### config.mk
export PLATFORM = asap7
export DESIGN_NAME = scale_engine
export DESIGN_NICKNAME = d
export VERILOG_FILES = /design/src/rtl/scale_engine.sv
export SDC_FILE = /design/constraint.sdc
export NUM_CORES = 1
export LEC_CHECK = 0
export BUFFER_PORTS_ARGS = -buffer_cell BUFx4_ASAP7_75t_R
export CAP_MARGIN = 10
export CORE_MARGIN = 1
export CORE_UTILIZATION = 58
export CORNER = TC
export DETAILED_ROUTE_END_ITERATION = 12
export MAX_ROUTING_LAYER = M5
export PLACE_DENSITY = 0.81
export SYNTH_ARGS = -nofsm -noshare
export SYNTH_HDL_FRONTEND = slang
export SYNTH_SLANG_ARGS = --single-unit
### constraint.sdc
# times in ps, capacitances in fF
create_clock -name clk -period 1120 [get_ports clk]
set_clock_uncertainty 15 [all_clocks]
set_input_delay 168 -clock clk [delete_from_list [all_inputs] [get_ports clk]]
set_output_delay 168 -clock clk [all_outputs]
set_load 0.5 [all_outputs]
### src/rtl/scale_engine.sv
`default_nettype none
// ============================================================================
//  Module   : scale_engine
//  Purpose  : Power-of-two image scaler. Reads a SRC_W x SRC_H source image
//             from a synchronous ROM and writes the scaled result, centred,
//             into a DST_W x DST_H frame RAM. Modes: copy, replicate (zoom
//             in), decimate and block average (zoom out), factor F = 2^k.
//  Ports    : clk, reset (async, active-low)
//             start/abort/mode/log2f  - job request and control
//             busy/done/err           - job status (done/err are levels)
//             rom_addr/rom_data       - source ROM, data one cycle after addr
//             ram_wraddr/ram_data/ram_wren - destination RAM write port
//  Revision : 1.0 - initial release
// ============================================================================
module scale_engine #(
   parameter int SRC_W     = 160,
   parameter int SRC_H     = 120,
   parameter int DST_W     = 640,
   parameter int DST_H     = 480,
   parameter int DATA_W    = 8,
   parameter int ADDR_W    = 19,
   parameter int MAX_LOG2F = 3
) (
   input  logic                               clk,
   input  logic                               reset,
   input  logic                               start,
   input  logic                               abort,
   input  logic [1:0]                         mode,
   input  logic [$clog2(MAX_LOG2F+1)-1:0]     log2f,
   output logic                               busy,
   output logic                               done,
   output logic                               err,
   output logic [ADDR_W-1:0]                  rom_addr,
   input  logic [DATA_W-1:0]                  rom_data,
   output logic [ADDR_W-1:0]                  ram_wraddr,
   output logic [DATA_W-1:0]                  ram_data,
   output logic                               ram_wren
);

   localparam int K_W   = $clog2(MAX_LOG2F + 1);
   // F*F samples of at most 2^DATA_W-1 each always fit in this width.
   localparam int ACC_W = DATA_W + 2 * MAX_LOG2F;

   localparam logic [1:0] MODE_COPY = 2'd0;
   localparam logic [1:0] MODE_REP  = 2'd1;
   localparam logic [1:0] MODE_DEC  = 2'd2;
   localparam logic [1:0] MODE_AVG  = 2'd3;

   typedef enum logic [2:0] {
      S_IDLE  = 3'd0,
      S_CHECK = 3'd1,
      S_RD    = 3'd2,
      S_WR    = 3'd3,
      S_ACC   = 3'd4,
      S_AWR   = 3'd5
   } state_t;

   state_t              state_q, state_d;
   logic [1:0]          mode_q, mode_d;
   logic [K_W-1:0]      k_q, k_d;
   logic [ADDR_W-1:0]   out_w_q, out_w_d, out_h_q, out_h_d;
   logic [ADDR_W-1:0]   off_x_q, off_x_d, off_y_q, off_y_d;
   logic [ADDR_W-1:0]   ox_q, ox_d, oy_q, oy_d;
   logic [ADDR_W-1:0]   bx_q, bx_d, by_q, by_d;
   logic [ACC_W-1:0]    acc_q, acc_d;
   logic                done_q, done_d, err_q, err_d;

   // Output geometry for the latched request (evaluated in CHECK).
   logic [31:0] chk_w, chk_h;
   logic        chk_bad;

   always_comb begin
      chk_w = 32'(SRC_W);
      chk_h = 32'(SRC_H);
      if (mode_q == MODE_REP) begin
         chk_w = 32'(SRC_W) << k_q;
         chk_h = 32'(SRC_H) << k_q;
      end else if (mode_q == MODE_DEC || mode_q == MODE_AVG) begin
         chk_w = 32'(SRC_W) >> k_q;
         chk_h = 32'(SRC_H) >> k_q;
      end
   end

   assign chk_bad = (32'(k_q) > 32'(MAX_LOG2F)) || (chk_w > 32'(DST_W)) ||
                    (chk_h > 32'(DST_H));

   // Source coordinates of the sample addressed this cycle.
   logic [ADDR_W-1:0] sx, sy;

   always_comb begin
      sx = ox_q;
      sy = oy_q;
      case (mode_q)
         MODE_REP: begin
            sx = ox_q >> k_q;
            sy = oy_q >> k_q;
         end
         MODE_DEC: begin
            sx = ox_q << k_q;
            sy = oy_q << k_q;
         end
         MODE_AVG: begin
            sx = (ox_q << k_q) + bx_q;
            sy = (oy_q << k_q) + by_q;
         end
         default: begin
            sx = ox_q;
            sy = oy_q;
         end
      endcase
   end

   logic [ADDR_W-1:0] blk_last;
   logic [ACC_W-1:0]  sum;
   logic              last_x, last_y, blk_first;

   assign blk_last  = (ADDR_W'(1) << k_q) - ADDR_W'(1);
   assign last_x    = (ox_q == out_w_q - ADDR_W'(1));
   assign last_y    = (oy_q == out_h_q - ADDR_W'(1));
   assign blk_first = (bx_q == '0) && (by_q == '0);
   // ROM data always belongs to the address issued one cycle earlier, so the
   // last sample of a block is only available during AWR itself.
   assign sum       = acc_q + ACC_W'(rom_data);

   // Outputs are decoded from registered state only (plus the ROM register).
   assign busy       = (state_q != S_IDLE);
   assign done       = done_q;
   assign err        = err_q;
   assign ram_wren   = (state_q == S_WR) || (state_q == S_AWR);
   assign rom_addr   = ((state_q == S_RD) || (state_q == S_ACC)) ?
                       sy * ADDR_W'(SRC_W) + sx : '0;
   assign ram_wraddr = ram_wren ?
                       (off_y_q + oy_q) * ADDR_W'(DST_W) + off_x_q + ox_q : '0;

   always_comb begin
      ram_data = '0;
      if (state_q == S_WR) begin
         ram_data = rom_data;
      end else if (state_q == S_AWR) begin
         ram_data = DATA_W'(sum >> {k_q, 1'b0});
      end
   end

   always_comb begin
      state_d = state_q;
      mode_d  = mode_q;
      k_d     = k_q;
      out_w_d = out_w_q;
      out_h_d = out_h_q;
      off_x_d = off_x_q;
      off_y_d = off_y_q;
      ox_d    = ox_q;
      oy_d    = oy_q;
      bx_d    = bx_q;
      by_d    = by_q;
      acc_d   = acc_q;
      done_d  = done_q;
      err_d   = err_q;

      case (state_q)
         S_IDLE: begin
            if (start) begin
               mode_d  = mode;
               k_d     = log2f;
               done_d  = 1'b0;
               err_d   = 1'b0;
               state_d = S_CHECK;
            end
         end
         S_CHECK: begin
            if (chk_bad) begin
               err_d   = 1'b1;
               done_d  = 1'b1;
               state_d = S_IDLE;
            end else begin
               out_w_d = ADDR_W'(chk_w);
               out_h_d = ADDR_W'(chk_h);
               off_x_d = ADDR_W'((32'(DST_W) - chk_w) >> 1);
               off_y_d = ADDR_W'((32'(DST_H) - chk_h) >> 1);
               ox_d    = '0;
               oy_d    = '0;
               bx_d    = '0;
               by_d    = '0;
               state_d = (mode_q == MODE_AVG) ? S_ACC : S_RD;
            end
         end
         S_RD: begin
            state_d = S_WR;
         end
         S_ACC: begin
            acc_d = blk_first ? '0 : sum;
            if (bx_q == blk_last) begin
               bx_d = '0;
               if (by_q == blk_last) begin
                  by_d    = '0;
                  state_d = S_AWR;
               end else begin
                  by_d = by_q + ADDR_W'(1);
               end
            end else begin
               bx_d = bx_q + ADDR_W'(1);
            end
         end
         S_WR, S_AWR: begin
            if (last_x) begin
               ox_d = '0;
               if (last_y) begin
                  done_d  = 1'b1;
                  state_d = S_IDLE;
               end else begin
                  oy_d    = oy_q + ADDR_W'(1);
                  state_d = (state_q == S_AWR) ? S_ACC : S_RD;
               end
            end else begin
               ox_d    = ox_q + ADDR_W'(1);
               state_d = (state_q == S_AWR) ? S_ACC : S_RD;
            end
         end
         default: begin
            state_d = S_IDLE;
         end
      endcase

      // Abort wins over completion and rejection; a write already on the
      // port this cycle is unaffected because ram_wren is decoded from state.
      if (abort && (state_q != S_IDLE)) begin
         state_d = S_IDLE;
         done_d  = 1'b0;
         err_d   = 1'b0;
      end
   end

   always_ff @(posedge clk or negedge reset) begin
      if (!reset) begin
         state_q <= S_IDLE;
         mode_q  <= '0;
         k_q     <= '0;
         out_w_q <= '0;
         out_h_q <= '0;
         off_x_q <= '0;
         off_y_q <= '0;
         ox_q    <= '0;
         oy_q    <= '0;
         bx_q    <= '0;
         by_q    <= '0;
         acc_q   <= '0;
         done_q  <= 1'b0;
         err_q   <= 1'b0;
      end else begin
         state_q <= state_d;
         mode_q  <= mode_d;
         k_q     <= k_d;
         out_w_q <= out_w_d;
         out_h_q <= out_h_d;
         off_x_q <= off_x_d;
         off_y_q <= off_y_d;
         ox_q    <= ox_d;
         oy_q    <= oy_d;
         bx_q    <= bx_d;
         by_q    <= by_d;
         acc_q   <= acc_d;
         done_q  <= done_d;
         err_q   <= err_d;
      end
   end

endmodule
`default_nettype wire

==> run metrics <==
global placement routability congestion=roughly 0.7; post-synth design cell area=228.3 sq um; kind of cell adding the most delay to the critical path=adder cells; Die ar.=477.0 sq um; number of violations reported at the end of detailed-routing iteration 0=between 500 and 600; Num CTS Buffers=17; top cells by count, synth=INVx1 (170), AO21x1 (147), NAND2x1 (130); prevailing post-synth register cell=DFFASRHQNx1; HPWL Detailed=4.153 mm; WP data arrival=approximately 1000 ps; remaining global-route overflow=0; total length of routed M3 wires=2.820 mm; cell types with the largest area share after synthesis=DFFASRHQNx1 (21%), XNOR2x2 (7.7%), AO21x1 (5.6%); Fillers=between 2000 and 2500; number of unique standard cell types used by synthesis=53; router iterations before antenna repair=4; total number of cells along the worst setup path=28; clock root buffer=BUFx4; Worst Tran Pin Value=216.7 ps; number of antenna-violating nets in the routed design=0; share of synthesized registers carrying an async set or reset=1.000; data required time at the worst endpoint=approximately 940 ps; highest-delay cell along the critical path=FAx1; clk sinks=126; post-synthesis instance total=between 1500 and 2000; crit end category=primary output; placeable core region=389.5 sq um; pin count of the biggest net entering global routing=between 70 and 80; die boundary height=roughly 22 um; M2 routed wirelength after detailed routing=around 1.8 mm; count of port buffers added during placement=65; Initial Utilization=0.5861; kind of path behind the tightest hold check=flop to flop; type of origin of the critical path=flop; leakage dissipation=about 220 nW; Ports=66; share of final-layout standard cells stronger than drive strength 1=0.3706; clock network latency to the later pin of the worst-skew pair=roughly 93 ps; Int Pwr=~0.00075 W; clock share of power=0.099; antenna diode count=0; biggest cell delay along the critical path=77 ps; number of maximum-capacitance violations=0; number of global-route vias before repair=about 16000; number of buffer and inverter instances along the worst setup path=8; max-slew violation total from the final report=0; highest routed layer=M5; RSZ-0062 raised after global routing=yes; outcome=finished, violations left; min cycle time layout=~1200 ps; total negative slack=-77.05 ps; final routed DRC violation total=0; power per cell area=5889 nW/um^2; leading area contributor after synthesis=DFFASRHQNx1; IR Drop Worst-Case VDD=roughly 2.1 mV; start-to-end type of the worst setup path=flop to primary output; Via density=8.551; achievable clock frequency=between 0.8 and 0.9 GHz; overall via count from detail_route=18560; number of cells on the worst reg-to-reg path=18; Reg clk slew, reported paths=approximately 16 ps; Yosys warnings=1; number of buffers on the longest clock path=2; Syn Area/Cell=approximately 0.12 sq um; Routed Wire Length=between 5 and 6 mm; first-pass GRT wire length=8.530 mm; Seq/Total Area, Yosys=0.2092; WL M4=approximately 810 um; worst hold path stage count=1; routed length per instance=between 2 and 3 um; pre-CTS WS=2.285 ps; most frequent cell after synthesis=INVx1; sequential cell fraction of total power=0.106; area growth from synthesis to layout=8.397%; CTS H-tree lvls=4; part of the power in combinational logic=0.795; Yosys reg bits=126; net count reported at finish=roughly 2100; remaining max-slew budget at the tightest pin=0.3229; count of standard-cell rows=73; Setup-failing EPs final=1; worst-case setup margin in the final layout=-77.05 ps; clock tree from TritonCTS=done; crit share post-route=1.069; largest fanout on the critical path=3; total routing resource utilization after global routing=0.1818; count of final hold-check violations=0; P_sw=0.0007076 W; switching portion of total power=0.4855; cell repeated most along the worst path=FAx1; proportion of netlist area held by the largest area contributor=0.2092; failing checks=setup timing; die width=about 22 um
## area by class of cell
type	count	area, sq um	area share
inverters	173	8.019	0.03240
tie cells	126	5.511	0.02227
well taps	146	4.257	0.01720
clock inverters	10	1.152	0.004654
clock buffers	21	4.126	0.01667
multi-input cells	1437	163.8	0.6617
flip-flops and latches	126	47.76	0.1930
repair buffers	131	12.90	0.05214
## power by group through the flow
stage	combinational [W]	sequential (W)	clock, W
after floorplan	0.000996	0.000148	0
after global placement	0.00110	0.000158	0
after detailed placement	0.00112	0.000159	0
after CTS	0.00114	0.000154	0.000145
after global routing	0.00120	0.000156	0.000150
final	0.00116	0.000155	0.000144
## cell usage in the layout, fill, tap and decap left out, types with 5 or more instances in the layout
cell type | synthesis | final
OAI21x1 | 60 | 60
OR4x1 | 21 | 21
OR2x2 | 53 | 53
NAND2x1 | 130 | 129
XOR2x2 | 46 | 46
AND4x1 | 23 | 23
AOI221x1 | 5 | 5
BUFx10 | 0 | 18
MAJx2 | 40 | 40
DFFASRHQNx1 | 126 | 126
OAI22x1 | 21 | 21
TIEHIx1 | 1 | 126
OA31x2 | 6 | 6
AND5x1 | 11 | 11
AOI22x1 | 12 | 12
BUFx4 | 0 | 66
BUFx3 | 4 | 61
NAND3x1 | 6 | 6
OA22x2 | 5 | 5
OA21x2 | 102 | 102
AO32x1 | 23 | 23
XNOR2x2 | 109 | 109
AOI21x1 | 36 | 36
AO21x1 | 147 | 147
NOR3x1 | 8 | 8
INVx1 | 170 | 168
OR3x1 | 88 | 88
NOR2x1 | 68 | 68
OR5x1 | 10 | 10
FAx1 | 44 | 44
AO31x2 | 8 | 8
OA33x2 | 6 | 6
AND3x1 | 93 | 92
AOI211x1 | 11 | 11
AO221x1 | 23 | 23
OA211x2 | 78 | 78
AO22x1 | 14 | 14
AND2x2 | 108 | 107
## flip-flops by register name (all words and copies together) (netlist names)
| register | flops |
|---|---|
| err | 1 |
| out_h_q | 6 |
| acc_q | 14 |
| oy_q | 19 |
| out_w_q | 8 |
| bx_q | 19 |
| k_q | 2 |
| state_q | 3 |
| off_y_q | 6 |
| off_x_q | 7 |
| ox_q | 19 |
| done | 1 |
| by_q | 19 |
| mode_q | 2 |
## metal layers
layer | GRT usage | vias to the layer above
M6 | - | 0
M3 | 0.2920 | 1566
M5 | 0.02644 | 0
M2 | 0.3252 | 10230
M1 | - | 6648
M7 | - | -
M4 | 0.03475 | 112
## stage by stage
stage | cell area, sq um | power, W | util | instances | hold slack [ps]
after floorplan | 233.8 | 0.001144 | - | 1985 | 39.89
after global placement | 239.3 | 0.001262 | 0.6144 | 2115 | 41.79
after detailed placement | 239.3 | 0.001274 | 0.6144 | 2115 | 42.24
after CTS | 246.0 | 0.001434 | 0.6316 | 2159 | 42.12
after global routing | 247.5 | 0.001506 | 0.6353 | 2170 | 44.94
final | 247.5 | 0.001458 | 0.6353 | 2170 | 42.28
## worst paths after layout
path	startpoint	end	slack, ps
max	oy_q[1]	ram_wraddr[18]	-77
min	acc_q[7]	acc_q[7]	42
max reg2reg	k_q[0]	by_q[17]	330
min reg2reg	acc_q[7]	acc_q[7]	42
max in group asynchronous	reset	off_x_q[7]	826
min in group asynchronous	reset	by_q[8]	92
## worst register-to-register path, delay by kind of cell (launching register included)
family | cells | stage delay (ps)
buffers and inverters | 3 | 105
AO/OA/AOI/OAI | 1 | 62
AND/OR/NAND/NOR | 13 | 490
flip-flops | 1 | 59
XOR/XNOR | 1 | 39
## timing repair
action | in CTS | in global routing
gates resized for setup | 10 | 6
hold buffers | 0 | 0
gates cloned | 1 | 1
setup buffers | 12 | 10
endpoints found under the setup margin | 4 | 4
pin swaps | 6 | 18
## kinds of logic after synthesis
family          Yosys count  share of synthesized area
flops                   126                     0.2092
other cells               1                  0.0001916
buf+inv                 296                    0.07395
simple gates            625                     0.2520
fa+ha+maj                84                    0.06232
compound gates          571                     0.2919
xor+xnor                157                     0.1104
No activity file was read; power rests on OpenSTA's default activity.
